Note: the PDK is modified. The flow below ran on ASAP7 with modified .lib files, in which the cells' delays, pin capacitances and power were randomly rescaled. The results are therefore not those of the original ASAP7. The other PDK files (.lef, .gds, wire RC) are unchanged.

**src/rtl/calc_operand_loader.sv**
```systemverilog
// Operand-entry front end: debounces enter/clear buttons and steps A -> B -> OP -> EXEC,
// capturing operands from a shared switch bank and strobing valid once per complete set.
module calc_operand_loader #(
  parameter int unsigned M   = 6,
  parameter int unsigned DEB = 500000
) (
  input  logic         clk,
  input  logic         rst,
  input  logic [M-1:0] sw,
  input  logic         btn_enter,
  input  logic         btn_clear,
  output logic [M-1:0] a,
  output logic [M-1:0] b,
  output logic [3:0]   sel,
  output logic         valid,
  output logic [1:0]   stage
);

  localparam int unsigned CntW = (DEB > 2) ? $clog2(DEB) : 1;

  typedef enum logic [1:0] {
    StA    = 2'd0,
    StB    = 2'd1,
    StOp   = 2'd2,
    StExec = 2'd3
  } state_e;

  logic [1:0] raw;
  logic [1:0] press;
  state_e     state_q;

  assign raw = {btn_clear, btn_enter};

  for (genvar i = 0; i < 2; i++) begin : g_btn
    logic            s1_q, s2_q, d_q, d_prev_q;
    logic [CntW-1:0] cnt_q;

    // Counter tracks consecutive synced cycles that disagree with the debounced level.
    always_ff @(posedge clk or negedge rst) begin
      if (!rst) begin
        s1_q     <= 1'b0;
        s2_q     <= 1'b0;
        d_q      <= 1'b0;
        d_prev_q <= 1'b0;
        cnt_q    <= '0;
      end else begin
        s1_q     <= raw[i];
        s2_q     <= s1_q;
        d_prev_q <= d_q;
        if (s2_q == d_q) begin
          cnt_q <= '0;
        end else if (cnt_q == CntW'(DEB - 1)) begin
          d_q   <= ~d_q;
          cnt_q <= '0;
        end else begin
          cnt_q <= cnt_q + CntW'(1);
        end
      end
    end

    assign press[i] = d_q & ~d_prev_q;
  end

  // EXEC ignores all button events; otherwise clear has priority over enter.
  always_ff @(posedge clk or negedge rst) begin
    if (!rst) begin
      state_q <= StA;
      a       <= '0;
      b       <= '0;
      sel     <= '0;
      valid   <= 1'b0;
    end else begin
      valid <= 1'b0;
      if (state_q == StExec) begin
        state_q <= StA;
      end else if (press[1]) begin
        state_q <= StA;
        a       <= '0;
        b       <= '0;
        sel     <= '0;
      end else if (press[0]) begin
        unique case (state_q)
          StA: begin
            a       <= sw;
            state_q <= StB;
          end
          StB: begin
            b       <= sw;
            state_q <= StOp;
          end
          StOp: begin
            sel     <= sw[3:0];
            state_q <= StExec;
            valid   <= 1'b1;
          end
          default: state_q <= StA;
        endcase
      end
    end
  end

  assign stage = state_q;

endmodule

```
**config.mk**
```make
export PLATFORM = asap7
export DESIGN_NAME = calc_operand_loader
export DESIGN_NICKNAME = d
export VERILOG_FILES = /design/src/rtl/calc_operand_loader.sv
export SDC_FILE = /design/constraint.sdc
export NUM_CORES = 1
export LEC_CHECK = 0
export BUFFER_PORTS_ARGS = -buffer_cell BUFx2_ASAP7_75t_R
export CAP_MARGIN = 40
export CORE_UTILIZATION = 40
export CORNER = WC
export DETAILED_ROUTE_END_ITERATION = 6
export GPL_ROUTABILITY_DRIVEN = 0
export HOLD_SLACK_MARGIN = 12.0
export PLACE_DENSITY = 0.7
export SETUP_SLACK_MARGIN = 20.0
export SYNTH_ARGS = -nofsm -noshare
export SYNTH_HDL_FRONTEND = slang
export SYNTH_SLANG_ARGS = --single-unit
export TNS_END_PERCENT = 1
export WC_NLDM_LIB_FILES = /design/modified/asap7sc7p5t_AO_RVT_SS_nldm_211120.lib /design/modified/asap7sc7p5t_INVBUF_RVT_SS_nldm_220122.lib /design/modified/asap7sc7p5t_OA_RVT_SS_nldm_211120.lib /design/modified/asap7sc7p5t_SIMPLE_RVT_SS_nldm_211120.lib /design/modified/asap7sc7p5t_SEQ_RVT_SS_nldm_220123.lib
```
**constraint.sdc**
```tcl
# times in ps, capacitances in fF
create_clock -name clk -period 391 [get_ports clk]
set_clock_uncertainty 10 [all_clocks]
set_input_delay 19.55 -clock clk [delete_from_list [all_inputs] [get_ports clk]]
set_output_delay 19.55 -clock clk [all_outputs]
set_load 5 [all_outputs]
```
**asap7_excerpts/config.mk**
```make
# Some lines of asap7/config.mk
# The design's config.mk overrides what is set with ?=.
export DONT_USE_CELLS          = *x1p*_ASAP7* *xp*_ASAP7*
export DONT_USE_CELLS          += SDF* ICG*
export MIN_ROUTING_LAYER       ?= M2
export MIN_CLK_ROUTING_LAYER   ?= M4
export MAX_ROUTING_LAYER       ?= M7
```
**asap7_excerpts/tech.lef**
```lef
# Some lines of asap7/lef/asap7_tech_1x_201209.lef
LAYER M2
  TYPE ROUTING ;
  DIRECTION HORIZONTAL ;
  WIDTH 0.018 ;
  PITCH 0.045 0.036 ;
END M2
LAYER M3
  TYPE ROUTING ;
  DIRECTION VERTICAL ;
  PITCH 0.036 ;
  WIDTH 0.018 ;
END M3
LAYER M4
  TYPE ROUTING ;
  DIRECTION HORIZONTAL ;
  PITCH 0.048 ;
  WIDTH 0.024 ;
END M4
LAYER M5
  TYPE ROUTING ;
  DIRECTION VERTICAL ;
  PITCH 0.048 ;
  WIDTH 0.024 ;
END M5
LAYER M6
  TYPE ROUTING ;
  DIRECTION HORIZONTAL ;
  PITCH 0.064 ;
  WIDTH 0.032 ;
END M6
LAYER M7
  TYPE ROUTING ;
  DIRECTION VERTICAL ;
  PITCH 0.064 ;
  WIDTH 0.032 ;
  TYPE ROUTING ;
  DIRECTION VERTICAL ;
END M7
# Some lines of asap7/lef/asap7sc7p5t_28_R_1x_220121a.lef
SITE asap7sc7p5t
  CLASS CORE ;
  SIZE 0.054 BY 0.270 ;
END asap7sc7p5t
```
**asap7_excerpts/setRC.tcl**
```tcl
# Some lines of asap7/setRC.tcl
# Resistance in kohm and capacitance in fF, per um of wire. Final timing uses extracted values instead.
set_layer_rc -layer M2 -resistance 4.62311E-02 -capacitance 1.84542E-01
set_layer_rc -layer M3 -resistance 3.63251E-02 -capacitance 1.53955E-01
set_layer_rc -layer M4 -resistance 2.03083E-02 -capacitance 1.89434E-01
set_layer_rc -layer M5 -resistance 1.93005E-02 -capacitance 1.71593E-01
set_layer_rc -layer M6 -resistance 1.18619E-02 -capacitance 1.76146E-01
set_layer_rc -layer M7 -resistance 1.25311E-02 -capacitance 1.47030E-01
set_wire_rc -signal -resistance 3.23151E-02 -capacitance 1.73323E-01
set_wire_rc -clock -resistance 5.13971E-02 -capacitance 1.44549E-01
```
**asap7_excerpts/modified/cells.lib**
```liberty
/* Modified .lib (not the original ASAP7 values) */
/* An excerpt, not the whole library; the values are the modified ones that the flow read. Cells:
   for some kinds of gate, the type with the most instances after synthesis (run 1). It also covers
   part of the worst setup path after synthesis (run 1). Some of that path's arcs have their delay
   table, with only the index points near the path's slews and loads. The other tables are samples,
   cut to their first index points. All files have the units and conditions of the first. Everything
   else is left out. */
/* /design/modified/asap7sc7p5t_AO_RVT_SS_nldm_211120.lib (modified) */
library (asap7sc7p5t_AO_RVT_SS_nldm_211120) {
  delay_model : table_lookup;
  capacitive_load_unit (1,ff);
  leakage_power_unit : "1pW";
  time_unit : "1ps";
  voltage_unit : "1V";
  input_threshold_pct_fall : 50;
  input_threshold_pct_rise : 50;
  nom_voltage : 0.63;
  output_threshold_pct_fall : 50;
  output_threshold_pct_rise : 50;
  slew_lower_threshold_pct_fall : 10;
  slew_lower_threshold_pct_rise : 10;
  slew_upper_threshold_pct_fall : 90;
  slew_upper_threshold_pct_rise : 90;
  lu_table_template (delay_template_7x7_x1) {
    variable_1 : input_net_transition;
    variable_2 : total_output_net_capacitance;
  }
  cell (AO21x1_ASAP7_75t_R) {
    area : 0.08748;
    leakage_power () {
      value : 1404.1;
    }
    pin (Y) {
      direction : output;
      function : "(A1 * A2) + (B)";
      timing () {
        related_pin : "A1";
        timing_sense : positive_unate;
        timing_type : combinational;
        cell_rise (delay_template_7x7_x1) {
          index_1 ("5, 10, 20");
          index_2 ("0.72, 1.44, 2.88");
          values ( \
            "15.6995, 19.0402, 25.1951", \
            "16.5028, 19.8456, 25.9996", \
            "18.0567, 21.3776, 27.5337" \
          );
        }
      }
    }
    pin (A1) {
      direction : input;
      capacitance : 0.38588;
      rise_capacitance : 0.38588;
      fall_capacitance : 0.380295;
    }
    pin (A2) {
      direction : input;
      capacitance : 0.396189;
      rise_capacitance : 0.39601;
      fall_capacitance : 0.396189;
    }
    pin (B) {
      direction : input;
      capacitance : 0.396856;
      rise_capacitance : 0.394006;
      fall_capacitance : 0.396856;
    }
  }
}
/* /design/modified/asap7sc7p5t_INVBUF_RVT_SS_nldm_220122.lib (modified) */
library (asap7sc7p5t_INVBUF_RVT_SS_nldm_211120) {
  lu_table_template (delay_template_7x7_x1) {
    variable_1 : input_net_transition;
    variable_2 : total_output_net_capacitance;
  }
  power_lut_template (power_template_7x7_x1) {
    variable_1 : input_transition_time;
    variable_2 : total_output_net_capacitance;
  }
  cell (BUFx2_ASAP7_75t_R) {
    area : 0.0729;
    leakage_power () {
      value : 1301.27;
    }
    pin (Y) {
      direction : output;
      function : "A";
      internal_power () {
        related_pin : "A";
        rise_power (power_template_7x7_x1) {
          index_1 ("5, 10, 20");
          index_2 ("1.44, 2.88");
          values ( \
            "0.101331, 0.105947", \
            "0.0999303, 0.104391", \
            "0.0968482, 0.100628" \
          );
        }
      }
    }
    pin (A) {
      direction : input;
      capacitance : 0.37481;
      rise_capacitance : 0.37481;
      fall_capacitance : 0.374718;
    }
  }
  cell (BUFx6f_ASAP7_75t_R) {
    area : 0.1458;
    pin (Y) {
      direction : output;
      function : "A";
      timing () {
        related_pin : "A";
        timing_sense : positive_unate;
        timing_type : combinational;
        cell_fall (delay_template_7x7_x1) {
          index_1 ("10, 20, 40");
          index_2 ("2.88, 5.76");
          values ( \
            "29.8836, 33.7989", \
            "33.9937, 37.9871", \
            "42.1128, 46.1335" \
          );
        }
      }
    }
    pin (A) {
      direction : input;
      capacitance : 0.828238;
      rise_capacitance : 0.828238;
      fall_capacitance : 0.827335;
    }
  }
  cell (INVx1_ASAP7_75t_R) {
    area : 0.04374;
    leakage_power () {
      value : 608.156;
    }
    pin (Y) {
      direction : output;
      function : "!A";
      timing () {
        related_pin : "A";
        timing_sense : negative_unate;
        timing_type : combinational;
        cell_rise (delay_template_7x7_x1) {
          index_1 ("5, 10");
          index_2 ("0.72, 1.44, 2.88");
          values ( \
            "7.05458, 10.3825, 16.9539", \
            "8.3109, 11.6618, 18.2407" \
          );
        }
      }
    }
    pin (A) {
      direction : input;
      capacitance : 0.457225;
      rise_capacitance : 0.457225;
      fall_capacitance : 0.456708;
    }
  }
}
/* /design/modified/asap7sc7p5t_OA_RVT_SS_nldm_211120.lib (modified) */
library (asap7sc7p5t_OA_RVT_SS_nldm_211120) {
  lu_table_template (delay_template_7x7_x1) {
    variable_1 : input_net_transition;
    variable_2 : total_output_net_capacitance;
  }
  cell (OA211x2_ASAP7_75t_R) {
    area : 0.11664;
    pin (Y) {
      direction : output;
      function : "(A1 * B * C) + (A2 * B * C)";
      timing () {
        related_pin : "A1";
        timing_sense : positive_unate;
        timing_type : combinational;
        cell_fall (delay_template_7x7_x1) {
          index_1 ("10, 20");
          index_2 ("1.44, 2.88, 5.76");
          values ( \
            "42.4702, 47.6588, 55.9076", \
            "44.3922, 49.5751, 57.7674" \
          );
        }
      }
    }
    pin (A1) {
      direction : input;
      capacitance : 0.352964;
      rise_capacitance : 0.351042;
      fall_capacitance : 0.352964;
    }
    pin (A2) {
      direction : input;
      capacitance : 0.375494;
      rise_capacitance : 0.375494;
      fall_capacitance : 0.375143;
    }
    pin (B) {
      direction : input;
      capacitance : 0.284655;
      rise_capacitance : 0.284655;
      fall_capacitance : 0.280749;
    }
    pin (C) {
      direction : input;
      capacitance : 0.292622;
      rise_capacitance : 0.292622;
      fall_capacitance : 0.28725;
    }
  }
  cell (OAI21x1_ASAP7_75t_R) {
    area : 0.11664;
    leakage_power () {
      value : 1680.1;
    }
    pin (Y) {
      direction : output;
      function : "(!A1 * !A2) + (!B)";
    }
    pin (A1) {
      direction : input;
      capacitance : 0.802027;
      rise_capacitance : 0.802027;
      fall_capacitance : 0.794414;
    }
    pin (A2) {
      direction : input;
      capacitance : 0.682006;
      rise_capacitance : 0.682006;
      fall_capacitance : 0.680549;
    }
    pin (B) {
      direction : input;
      capacitance : 0.910697;
      rise_capacitance : 0.909979;
      fall_capacitance : 0.910697;
    }
  }
}
/* /design/modified/asap7sc7p5t_SIMPLE_RVT_SS_nldm_211120.lib (modified) */
library (asap7sc7p5t_SIMPLE_RVT_SS_nldm_211120) {
  lu_table_template (delay_template_7x7_x1) {
    variable_1 : input_net_transition;
    variable_2 : total_output_net_capacitance;
  }
  power_lut_template (power_template_7x7_x1) {
    variable_1 : input_transition_time;
    variable_2 : total_output_net_capacitance;
  }
  cell (AND3x1_ASAP7_75t_R) {
    area : 0.08748;
    leakage_power () {
      value : 1492.72;
    }
    pin (Y) {
      direction : output;
      function : "(A * B * C)";
      timing () {
        related_pin : "A";
        timing_sense : positive_unate;
        timing_type : combinational;
        cell_rise (delay_template_7x7_x1) {
          index_1 ("5, 10");
          index_2 ("0.72, 1.44, 2.88");
          values ( \
            "30.4212, 35.9553, 45.5561", \
            "31.5695, 37.071, 46.6992" \
          );
        }
      }
      internal_power () {
        related_pin : "C";
        rise_power (power_template_7x7_x1) {
          index_1 ("5, 10, 20");
          index_2 ("0.72, 1.44, 2.88");
          values ( \
            "0.0735016, 0.076233, 0.0790414", \
            "0.0717475, 0.0744182, 0.0772238", \
            "0.0693041, 0.0718056, 0.074551" \
          );
        }
      }
    }
    pin (A) {
      direction : input;
      capacitance : 0.587075;
      rise_capacitance : 0.585339;
      fall_capacitance : 0.587075;
    }
    pin (B) {
      direction : input;
      capacitance : 0.546912;
      rise_capacitance : 0.546912;
      fall_capacitance : 0.537123;
    }
    pin (C) {
      direction : input;
      capacitance : 0.546067;
      rise_capacitance : 0.546067;
      fall_capacitance : 0.534386;
    }
  }
  cell (NAND2x1_ASAP7_75t_R) {
    area : 0.08748;
    leakage_power () {
      value : 642.537;
    }
    pin (Y) {
      direction : output;
      function : "(!A) + (!B)";
      timing () {
        related_pin : "A";
        timing_sense : negative_unate;
        timing_type : combinational;
        cell_rise (delay_template_7x7_x1) {
          index_1 ("5, 10");
          index_2 ("0.72, 1.44");
          values ( \
            "13.5866, 17.8947", \
            "15.079, 19.4241" \
          );
        }
      }
    }
    pin (A) {
      direction : input;
      capacitance : 0.702923;
      rise_capacitance : 0.702923;
      fall_capacitance : 0.678239;
    }
    pin (B) {
      direction : input;
      capacitance : 0.702577;
      rise_capacitance : 0.702508;
      fall_capacitance : 0.702577;
    }
  }
  cell (NOR3x1_ASAP7_75t_R) {
    area : 0.16038;
    leakage_power () {
      value : 889.418;
    }
    pin (Y) {
      direction : output;
      function : "(!A * !B * !C)";
      timing () {
        related_pin : "A";
        timing_sense : negative_unate;
        timing_type : combinational;
        cell_rise (delay_template_7x7_x1) {
          index_1 ("5, 10");
          index_2 ("0.72, 1.44");
          values ( \
            "12.3677, 16.6533", \
            "13.3162, 17.6483" \
          );
        }
      }
    }
    pin (A) {
      direction : input;
      capacitance : 0.915121;
      rise_capacitance : 0.915121;
      fall_capacitance : 0.911643;
    }
    pin (B) {
      direction : input;
      capacitance : 0.887075;
      rise_capacitance : 0.860479;
      fall_capacitance : 0.887075;
    }
    pin (C) {
      direction : input;
      capacitance : 0.853686;
      rise_capacitance : 0.821881;
      fall_capacitance : 0.853686;
    }
  }
  cell (OR3x1_ASAP7_75t_R) {
    area : 0.08748;
    leakage_power () {
      value : 1141.65;
    }
    pin (Y) {
      direction : output;
      function : "(A) + (B) + (C)";
    }
    pin (A) {
      direction : input;
      capacitance : 0.494261;
      rise_capacitance : 0.494261;
      fall_capacitance : 0.493595;
    }
    pin (B) {
      direction : input;
      capacitance : 0.459813;
      rise_capacitance : 0.453878;
      fall_capacitance : 0.459813;
    }
    pin (C) {
      direction : input;
      capacitance : 0.460282;
      rise_capacitance : 0.452241;
      fall_capacitance : 0.460282;
    }
  }
  cell (OR4x2_ASAP7_75t_R) {
    area : 0.11664;
    pin (Y) {
      direction : output;
      function : "(A) + (B) + (C) + (D)";
      timing () {
        related_pin : "B";
        timing_sense : positive_unate;
        timing_type : combinational;
        cell_fall (delay_template_7x7_x1) {
          index_1 ("10, 20");
          index_2 ("1.44, 2.88, 5.76");
          values ( \
            "44.3344, 49.1057, 56.5234", \
            "45.5281, 50.2817, 57.7133" \
          );
        }
      }
    }
    pin (A) {
      direction : input;
      capacitance : 0.497165;
      rise_capacitance : 0.497165;
      fall_capacitance : 0.494585;
    }
    pin (B) {
      direction : input;
      capacitance : 0.456991;
      rise_capacitance : 0.451804;
      fall_capacitance : 0.456991;
    }
    pin (C) {
      direction : input;
      capacitance : 0.454856;
      rise_capacitance : 0.448739;
      fall_capacitance : 0.454856;
    }
    pin (D) {
      direction : input;
      capacitance : 0.470957;
      rise_capacitance : 0.462546;
      fall_capacitance : 0.470957;
    }
  }
  cell (TIEHIx1_ASAP7_75t_R) {
    area : 0.04374;
    leakage_power () {
      value : 0.970527;
    }
    pin (H) {
      direction : output;
      function : "1";
    }
  }
  cell (XOR2x2_ASAP7_75t_R) {
    area : 0.16038;
    leakage_power () {
      value : 2731.97;
    }
    pin (Y) {
      direction : output;
      function : "(A * !B) + (!A * B)";
      timing () {
        related_pin : "A";
        timing_sense : positive_unate;
        timing_type : combinational;
        when : "!B";
        cell_rise (delay_template_7x7_x1) {
          index_1 ("5, 10");
          index_2 ("1.44, 2.88, 5.76");
          values ( \
            "26.5652, 31.4754, 39.9356", \
            "27.7366, 32.6362, 41.0904" \
          );
        }
      }
    }
    pin (A) {
      direction : input;
      capacitance : 0.754057;
      rise_capacitance : 0.697321;
      fall_capacitance : 0.754057;
    }
    pin (B) {
      direction : input;
      capacitance : 0.802029;
      rise_capacitance : 0.802029;
      fall_capacitance : 0.794905;
    }
  }
}
/* /design/modified/asap7sc7p5t_SEQ_RVT_SS_nldm_220123.lib (modified) */
library (asap7sc7p5t_SEQ_RVT_SS_nldm_220123) {
  lu_table_template (delay_template_7x7) {
    variable_1 : input_net_transition;
    variable_2 : total_output_net_capacitance;
  }
  power_lut_template (passive_power_template_7x1) {
    variable_1 : input_transition_time;
  }
  cell (DFFASRHQNx1_ASAP7_75t_R) {
    area : 0.37908;
    leakage_power () {
      value : 3003.29;
    }
    pin (QN) {
      direction : output;
      function : "IQN";
      timing () {
        related_pin : "CLK";
        timing_sense : non_unate;
        timing_type : rising_edge;
        cell_fall (delay_template_7x7) {
          index_1 ("5, 10, 20");
          index_2 ("0.72, 1.44, 2.88, 5.76");
          values ( \
            "58.6521, 65.4798, 75.8426, 90.8441", \
            "59.9895, 66.8327, 77.1975, 92.1888", \
            "62.6917, 69.5177, 79.8861, 94.8839" \
          );
        }
      }
    }
    pin (CLK) {
      direction : input;
      capacitance : 0.386244;
      rise_capacitance : 0.386244;
      fall_capacitance : 0.385722;
      internal_power () {
        when : "(!D * !RESETN * !SETN * !QN)";
        rise_power (passive_power_template_7x1) {
          index_1 ("5, 10, 20");
          values ( \
            "0.197409, 0.195947, 0.193632" \
          );
        }
      }
    }
    pin (D) {
      direction : input;
      capacitance : 0.469752;
      rise_capacitance : 0.469752;
      fall_capacitance : 0.464307;
    }
    pin (RESETN) {
      direction : input;
      capacitance : 0.626582;
      rise_capacitance : 0.626582;
      fall_capacitance : 0.623949;
    }
    pin (SETN) {
      direction : input;
      capacitance : 0.913505;
      rise_capacitance : 0.913505;
      fall_capacitance : 0.913051;
    }
    ff (IQN,IQNN) {
      clear : "!SETN";
      clocked_on : "CLK";
      next_state : "!D";
      preset : "!RESETN";
    }
  }
}
```
(results with the modified .lib)
== After elaboration in Yosys (flattened, before gate mapping) ==
Index checks and enable logic that the tools add are counted.

* Equality and inequality tests: 7
* Reduce and logical (&&, ||, !) cells: 11
* Bitwise operators: 9
* Muxes and demuxes: 21
* Add/sub/neg operators: 2

{| class="wikitable"
|+ Operator list
! kind !! count
|-
| $mux 19 || 4
|-
| $add 19x1->19 const B || 2
|-
| $eq 19x19->1 const B || 2
|-
| $mux 6 || 6
|-
| $mux 4 || 3
|-
| $reduce_and 3->1 || 3
|-
| $reduce_bool 2->1 || 4
|-
| $not 1->1 || 7
|-
| $mux 2 || 3
|-
| $pmux 2 s3 || 1
|-
| $eq 2x2->1 const B || 2
|-
| $mux 1 || 4
|-
| $reduce_and 2->1 || 2
|-
| $reduce_bool 3->1 || 1
|-
| $and 1x1->1 || 2
|-
| $eq 1x1->1 || 2
|-
| $eq 2x1->1 const B || 1
|-
| $logic_not 2->1 || 1
|}

* Word-level logic and storage cells: 65
* Output and inout port bits: 19
* Register bits: 65

== Depth between registers and ports, before layout ==
Gate-level depths: netlist (run 1).

* Depth in word-level cells: 5
* Gate-level depth with buffers: 7
* Depth with buffers taken out: 4

== Worst setup path after synthesis (run 1) ==
OpenSTA, ideal clock, no wires.

* Kind: register to register
* Start: register g_btn[1].cnt_q[0]
* End: register g_btn[1].cnt_q[13]
* Cell stages (with the launch flop): 7
* Clock period less this slack: 340.1 ps
* Data required time: 373.0 ps
* Arrival time: 322.1 ps
* Setup slack: 50.9 ps
* Cells stage by stage: DFFASRHQNx1 OR5x1 BUFx6f OR4x2 OA21x2 OA211x2 BUFx6f

* Longest elaborated chain between the ends: 3

{| class="wikitable"
|+ RTL lines
! item !! line !! source
|-
| from (decl) || 36 || <nowiki>logic [CntW-1:0] cnt_q;</nowiki>
|-
| from (signal assigned) || 56 || <nowiki>cnt_q <= cnt_q + CntW'(1);</nowiki>
|-
| $add 19x1->19 or $eq 19x19->1 (tied branches) || 56, 52 ||
|-
| $mux 19 (*) || 52 || <nowiki>end else if (cnt_q == CntW'(DEB - 1)) begin</nowiki>
|-
| $mux 19 (*) || 50 || <nowiki>if (s2_q == d_q) begin</nowiki>
|}

Every way passes the cells marked *; elsewhere a longest branch is shown, timed or not.
A chain may end at the register's enable or synchronous reset.

== Final worst setup path (run 1) ==
* Start: register state_q[1] (netlist: stage[1])
* End: output port stage[1]

{| class="wikitable"
|+ RTL lines
! item !! line !! source
|-
| from (decl) || 30 || <nowiki>state_e state_q;</nowiki>
|-
| from (signal assigned) || 67 || <nowiki>state_q <= StA;</nowiki>
|-
| from (signal assigned) || 75 || <nowiki>state_q <= StA;</nowiki>
|-
| from (signal assigned) || 77 || <nowiki>state_q <= StA;</nowiki>
|-
| to (decl) || 16 || <nowiki>output logic [1:0] stage</nowiki>
|}

No word-level cell between the ends.

== Use of the excerpt's cells after synthesis (run 1) ==
{| class="wikitable"
|+ Instances and area
! cell type !! count !! total area (um^2)
|-
| DFFASRHQNx1 || 65 || 24.640
|-
| INVx1 || 45 || 1.968
|-
| BUFx2 || 36 || 2.624
|-
| AND3x1 || 25 || 2.187
|-
| AO21x1 || 21 || 1.837
|-
| NAND2x1 || 18 || 1.575
|-
| OR3x1 || 16 || 1.400
|-
| OAI21x1 || 11 || 1.283
|-
| NOR3x1 || 6 || 0.962
|-
| XOR2x2 || 4 || 0.642
|-
| OA211x2 || 4 || 0.467
|-
| OR4x2 || 3 || 0.350
|-
| BUFx6f || 2 || 0.292
|-
| TIEHIx1 || 1 || 0.044
|-
| other types (15) || 88 || 9.929
|-
| total || 345 || 50.199
|}

== Cell delays on the worst setup path before layout (run 1) ==
OpenSTA, ideal clock, no wires.

* Kind: register to register
* Launch clock arrival: 0.0 ps

{| class="wikitable"
|+ Arc by arc
! cell type !! arc !! edges !! slew at the input (ps) !! load capacitance (fF) !! arc delay (ps) !! arrival at the output (ps)
|-
| DFFASRHQNx1 || CLK -> QN || rise -> fall || 0.0 || 2.83 || 74.1 || 74.1
|-
| OR5x1 || E -> Y || fall -> fall || 43.5 || 1.32 || 54.1 || 128.2
|-
| BUFx6f || A -> Y || fall -> fall || 21.4 || 5.59 || 38.3 || 166.5
|-
| OR4x2 || B -> Y || fall -> fall || 19.8 || 3.84 || 52.7 || 219.2
|-
| OA21x2 || A2 -> Y || fall -> fall || 26.7 || 0.35 || 32.6 || 251.8
|-
| OA211x2 || A1 -> Y || fall -> fall || 10.7 || 0.83 || 40.4 || 292.2
|-
| BUFx6f || A -> Y || fall -> fall || 18.2 || 0.46 || 29.9 || 322.1
|}

* Arrival time: 322.1 ps
* Data required time: 373.0 ps
* Setup slack: 50.9 ps

(results with the modified .lib)
==> results of run 1 <==
power breakdown:
| group | internal (mW) | total [mW] | switching (mW) | leakage [nW] |
|---|---|---|---|---|
| Sequential | 0.0824 | 0.0840 | 0.00154 | 90.6 |
| Clock | 0.0469 | 0.0976 | 0.0507 | 24.0 |
| Combinational | 0.00534 | 0.0152 | 0.00950 | 338 |
cell usage in the layout, fill, tap and decap left out, types with 4 or more instances in the layout:
cell type,count
AND4x1,14
AO31x2,4
BUFx4,9
AO21x1,21
XOR2x2,4
NOR2x1,5
OA21x2,5
BUFx2,52
AND5x1,12
OA211x2,4
AND3x1,25
OR5x1,6
AOI21x1,6
TIEHIx1,65
NAND2x1,18
OAI21x1,11
INVx1,45
OR3x1,16
OR2x2,7
AND2x2,7
BUFx6f,5
OR4x1,12
NOR3x1,6
DFFASRHQNx1,65
critical path, cell delays in order (launching register included):
cell and delay [ps]:
DFFASRHQNx1 106, INVx1 39, BUFx2 62
cells by family after synthesis:
logic type	after synthesis	share of synthesized area
AND/OR/NAND/NOR	131	0.257
AO/OA/AOI/OAI	54	0.125
XOR/XNOR	6	0.0192
flip-flops	65	0.491
buffers and inverters	88	0.107
other	1	0.000871
routing by layer:
layer	track usage	vias up
M3	0.117	153
M5	0.0211	0
M1	-	1283
M7	0	-
M4	0.0167	17
M6	0	0
M2	0.135	1888
area by class of cell:
class	instances	area, sq um	share of cell area
clock inverter	3	0.277	0.00477
sequential	65	24.6	0.425
tap	82	2.39	0.0412
multi-input combinational	191	20.1	0.347
tie	65	2.84	0.0490
inverter	45	1.97	0.0339
clock buffer	13	1.62	0.0279
timing repair buffer	55	4.17	0.0718
repair_timing:
action                    in CTS  in global routing
setup buffers                  0                  0
resized for setup              0                  0
hold endpoints to repair      83                  0
hold buffers                  25                  0
final timing paths:
path                                                 to  cells past startpoint
hold / removal                         a[5]$_DFFE_PN0P_                      5
hold reg to reg                 g_btn[1].s2_q$_DFF_PN0_                      1
setup / recovery                               stage[1]                      2
min in group asynchronous       g_btn[0].s1_q$_DFF_PN0_                      6
max in group asynchronous  g_btn[0].cnt_q[17]$_DFF_PN0_                      7
setup reg to reg            g_btn[1].cnt_q[8]$_DFF_PN0_                      4
per-stage QoR:
step / instances / utilization / area (sq um)
5_1_grt: 519 / 0.471 / 58.0
3_5_place_dp: 478 / 0.441 / 54.3
6_report: 519 / 0.471 / 58.0
3_3_place_gp: 478 / 0.441 / 54.3
2_1_floorplan: 409 / - / 53.0
4_1_cts: 519 / 0.471 / 58.0
sequential cells by signal, summed over array words and instances (netlist names):
signal,cells
a,6
sel,4
g_btn.d_q,2
stage,2
b,6
g_btn.cnt_q,38
g_btn.s1_q,2
valid,1
g_btn.s2_q,2
g_btn.d_prev_q,2
==> impl_results.md, run 1 <==
- Yosys top cell area share: 0.491
- Count of pins over their slew limit: 0
- Initial DRT Pass Iterations: 4
- Synthesized cell area: 50.2 sq um
- WL M3: 416 um
- Root Buffer: BUFx4
- CP startpoint: stage[1]$_DFFE_PN0P_
- Top-count cell post-synth: DFFASRHQNx1
- Number of CTS-inserted buffers: 9
- Vias: 3341
- Final setup viols: 0
- M4 routed WL: 56 um
- First-pass GRT wire length: 1370 um
- Slew headroom: 0.457
- Routed wire per std cell: 1.59 um
- VDD IR max: 2080 uV
- TritonCTS clock tree: built
- Initial core utilization: 0.408
- CP endpoint kind: output port
- Min Tclk post-route: 340 ps
- Antenna Nets Post-Route: 0
- Syn Area/Cell: 0.146 sq um
- Synth top area cells: DFFASRHQNx1 (49%), BUFx2 (5.2%), AND3x1 (4.4%)
- Fin. Hold Viols: 0
- Initial detailed-routing violation count: 83
- Vias in the first global route: 3040
- Share of layout cells above drive strength 1: 0.249
- P_leak: 453 nW
- Seq/Total Area, Yosys: 0.491
- Tot Pwr: 197 uW
- Synthesis-stage register bit count: 65
- Number of buffers added on ports: 28
- Area leader, netlist: DFFASRHQNx1
- Post-synth top flop: DFFASRHQNx1
- Largest net degree at the start of global routing: 64
- # fillers: 629
- Dpl ws: 72.4 ps
- Drt drc: 0
- MaxCap Viol Count: 0
- Hold path startpoint: sw[5]
- CTS sink count: 65
- Final Cycle Share: 0.870
- Kind of start point of the critical path: flop
- Die area: 174 sq um
- H-tree depth: 3
- Clock transition at the registers of the reported paths: 37 ps
- HP Class: input port to flop
- M2 WL: 332 um
- WL final: 824 um
- R2r setup slk: 67 ps
- Top Layer Used: M5
- Reg2reg start: g_btn[1].cnt_q[0]$_DFF_PN0_
- Asr flop ratio synth: 1.00
- Total GRT Usage: 0.0591
- Ant. Diodes: 0
- Core area: 123 sq um
- Routed vias/inst: 6.44
- Synthesized instance count: 345
- Worst Path Class, Setup: flop to output port
- Skew-Pair Late Insertion Delay: 104 ps
- Crit-path max FO: 13
- Post-synth cell types: 29
- Total grt overflow: 0
- Cell row count: 41
- Worst EP required: 361 ps
- RSZ-0062 raised after global routing: false
- Total negative slack: 0 ps
- # IOs: 29
- Slew @ Worst Pin: 174 ps
- Worst setup slack after layout: 50.8 ps
- Synth Warn #: 1
- Die Ht: 13.2 um
- Status: complete, no violations
- Fin Hold WS: 17.7 ps
- Die width: 13.2 um
- Synth cell count leaders: DFFASRHQNx1 (65), INVx1 (45), BUFx2 (36)
- Hpwl dp: 569 um
- Area delta synth->final: 15.6%
- Max Clk Rate: 2940 MHz
- Clock Path Buffers: 2
- Crit path DAT: 311 ps
- Pwr/cell area: 3390 nW/um^2
- Nets: 442
No activity file was read; power rests on OpenSTA's default activity.
==> inputs of run 2 (changes only) <==
--- a/config.mk
+++ b/config.mk
@@ -5,6 +5,7 @@
 export SDC_FILE = /design/constraint.sdc
 export NUM_CORES = 1
 export LEC_CHECK = 0
+export ABC_AREA = 1
 export BUFFER_PORTS_ARGS = -buffer_cell BUFx2_ASAP7_75t_R
 export CAP_MARGIN = 40
 export CORE_UTILIZATION = 40
(results with the modified .lib)
==> impl_results.md, run 2 <==
- Post-synth top flop: DFFASRHQNx1
- Number of buffers inserted by post-CTS setup repair: 0 (unchanged)
- First-pass GRT wire length: 1590 um (+17%)
- M2 WL: 381 um (+15%)
- WL M3: 484 um (+16%)
- Synthesized cell area: 55.4 sq um (+10%)
- FF+latch area: 24.6 sq um (unchanged)
- Count of pins over their slew limit: 0 (unchanged)
- Total negative slack: 0 ps (unchanged)
- Vias in the first global route: 3378 (+11%)
- Antenna Nets Post-Route: 0 (unchanged)
- CTS sink count: 65 (unchanged)
- Fin. Hold Viols: 0 (unchanged)
- Yosys top cell area share: 0.445 (-0.0461)
- Slew headroom: 0.664 (+0.207)
- Pwr/cell area: 3300 nW/um^2 (-2.6%)
- TritonCTS clock tree: built
- WP buf/inv: 1 (-1)
- RR Endpoint: b[0]$_DFFE_PN0P_
- Commonest cells after routing, fill and taps aside: DFFASRHQNx1 (65), TIEHIx1 (65), BUFx2 (60)
- Largest net degree at the start of global routing: 37 (-42%)
- Synthesis-stage register bit count: 65 (unchanged)
- Slew @ Worst Pin: 108 ps (-66.4 ps)
- Drt drc: 0 (unchanged)
- Nets: 528 (+19%)
- Fin Hold WS: 29.0 ps (+11.3 ps)
- Final Cycle Share: 0.777 (-0.0928)
- Seq/Total Area, Yosys: 0.445 (-0.0461)
- Syn Area/Cell: 0.141 sq um (-3.4%)
- Initial detailed-routing violation count: 66 (-20%)
- Core area: 136 sq um (+10%)
- R2R cell count: 6 (+2)
- Clock Path Buffers: 2 (unchanged)
- Min Tclk post-route: 304 ps (-36.3 ps)
- P_leak: 480 nW (+6.1%)
- Reg2reg start: g_btn[1].d_q$_DFFE_PN0P_
- RSZ-0062 raised after global routing: false
- Area leader, netlist: DFFASRHQNx1
- Ant. Diodes: 0 (unchanged)
- Routed vias/inst: 5.78 (-10%)
- Post-route cell area: 66.9 sq um (+15%)
- R2r setup slk: 87 ps (+21 ps)
- Synth top area cells: DFFASRHQNx1 (44%), AOI21x1 (11%), NOR2x1 (9.3%)
- Initial DRT Pass Iterations: 4 (unchanged)
- WL final: 932 um (+13%)
- M4 routed WL: 49 um (-13%)
- Worst EP required: 463 ps (+102 ps)
- Tot Pwr: 221 uW (+12%)
- VDD IR max: 1490 uV (-29%)
- Status: complete, no violations
- Area of the multi-input gates: 26.0 sq um (+29%)
- CP top delay family: simple AND/OR/NAND/NOR gates
- Max Clk Rate: 3290 MHz (+12%)
- HP Class: input port to asynchronous set/reset pin
- Area delta synth->final: 20.7%
- Die area: 190 sq um (+8.8%)
- Crit path DAT: 376 ps (+66 ps)
- Critical path, cell by cell: INVx4 -> NAND2x2 -> OA21x2 -> NOR2x2 -> AND2x2 -> AOI21x1
- Synthesized instance count: 394 (+14%)
- Skew-Pair Late Insertion Delay: 106 ps (+2 ps)
- Largest Register: g_btn.cnt_q
- Synth cell count leaders: DFFASRHQNx1 (65), NOR2x1 (59), AOI21x1 (51), NAND2x1 (51), INVx1 (50)
- Hpwl dp: 691 um (+21%)
- Kind of start point of the critical path: flop
- Asr flop ratio synth: 1.00 (unchanged)
- Top flop regs: g_btn.cnt_q (38), a (6), b (6)
- Total GRT Usage: 0.0646 (+0.00548)
- Max reg flops: 38 (unchanged)
- # fillers: 699 (+11%)
- Worst Path Class, Setup: flop to flop
- Die Ht: 13.8 um (+4.3%)
- Number of CTS-inserted buffers: 9 (unchanged)
- Number of buffers added on ports: 28 (unchanged)
- CP startpoint: g_btn[1].d_q$_DFFE_PN0P_
- Root Buffer: BUFx4
- Initial core utilization: 0.407 (about the same)
- Synth Warn #: 1 (unchanged)
- Total grt overflow: 0 (unchanged)
- Cell row count: 43 (+4.9%)
- Die width: 13.8 um (+4.3%)
- CP endpoint kind: flop
- # IOs: 29 (unchanged)
- Placed Area: 61.4 sq um (+13%)
- Slowest cell on crit path: DFFASRHQNx1
- H-tree depth: 3 (unchanged)
- CP max stage delay: 77 ps (-28 ps)
- Share of layout cells above drive strength 1: 0.247 (-0.00277)
- Post-synth cell types: 29 (unchanged)
- Crit-path max FO: 19 (+6)
- Top-count cell post-synth: DFFASRHQNx1
- MaxCap Viol Count: 0 (unchanged)
- Final setup viols: 0 (unchanged)
- Clock transition at the registers of the reported paths: 43 ps (+5 ps)
- Routed wire per std cell: 1.53 um (-3.6%)
- Vias: 3517 (+5.3%)
## run 2: logic make-up (layout without fill, tap and decap cells)
family / count (synthesis) / count (layout) / share of synthesized area
AOI/OAI and AO/OA: 84 / 84 / 0.181
xor gates and xnor gates: 5 / 5 / 0.0145
buffers and inverters: 79 / 144 / 0.0847
DFF: 65 / 65 / 0.445
other: 1 / 65 / 0.000789
and+or+nand+nor: 160 / 160 / 0.274
## run 2: how the worst max path moves through the flow
stage | end | slack [ps] | cells past startpoint
6_report | b[0]$_DFFE_PN0P_ | 87 | 6
5_1_grt | b[1]$_DFFE_PN0P_ | 77 | 6
3_5_place_dp | b[4]$_DFFE_PN0P_ | 92 | 6
4_1_cts | b[2]$_DFFE_PN0P_ | 87 | 6
2_1_floorplan | g_btn[0].cnt_q[11]$_DFF_PN0_ | 118 | 6
3_3_place_gp | b[1]$_DFFE_PN0P_ | 100 | 6
## run 2: through the flow
stage,cells,utilization,worst slack (ps)
6_report,609,0.491,87.1
3_5_place_dp,559,0.451,92.2
3_3_place_gp,559,0.451,100
2_1_floorplan,458,-,118
4_1_cts,609,0.491,87.1
5_1_grt,609,0.491,77.0
## run 2: cell type report
| type | instances | share of cell area |
|---|---|---|
| well taps | 86 | 0.0375 |
| flip-flops and latches | 65 | 0.369 |
| clock buffers | 12 | 0.0238 |
| inverters | 64 | 0.0456 |
| repair buffers | 64 | 0.0733 |
| multi-input cells | 249 | 0.389 |
| clock inverters | 4 | 0.0196 |
| tie cells | 65 | 0.0425 |
## run 2: worst register-to-register path: cells and delay by family, from the launching register on
kind	cells	stage delay [ps]
AND/OR/NAND/NOR	3	131
flip-flops	1	77
AO/OA/AOI/OAI	2	51
buffers and inverters	1	14
## run 2: repair_timing
item                                    4_1_cts  5_1_grt
hold buffers                                 34        0
hold endpoints to repair                     54        0
endpoints found under the setup margin        0        0
## run 2: metal layers
| metal | GRT usage | part of all wire |
|---|---|---|
| M2 | 0.145 | 0.41 |
| M3 | 0.133 | 0.52 |
| M4 | 0.0155 | 0.053 |
| M5 | 0.0205 | 0.017 |
| M6 | 0 | 0 |
| M7 | 0 | 0 |
## run 2: where the power goes
part	internal (mW)	switching, mW
combinational	0.00649	0.0113
clock	0.0506	0.0573
sequential	0.0933	0.00129
total	0.150	0.0699
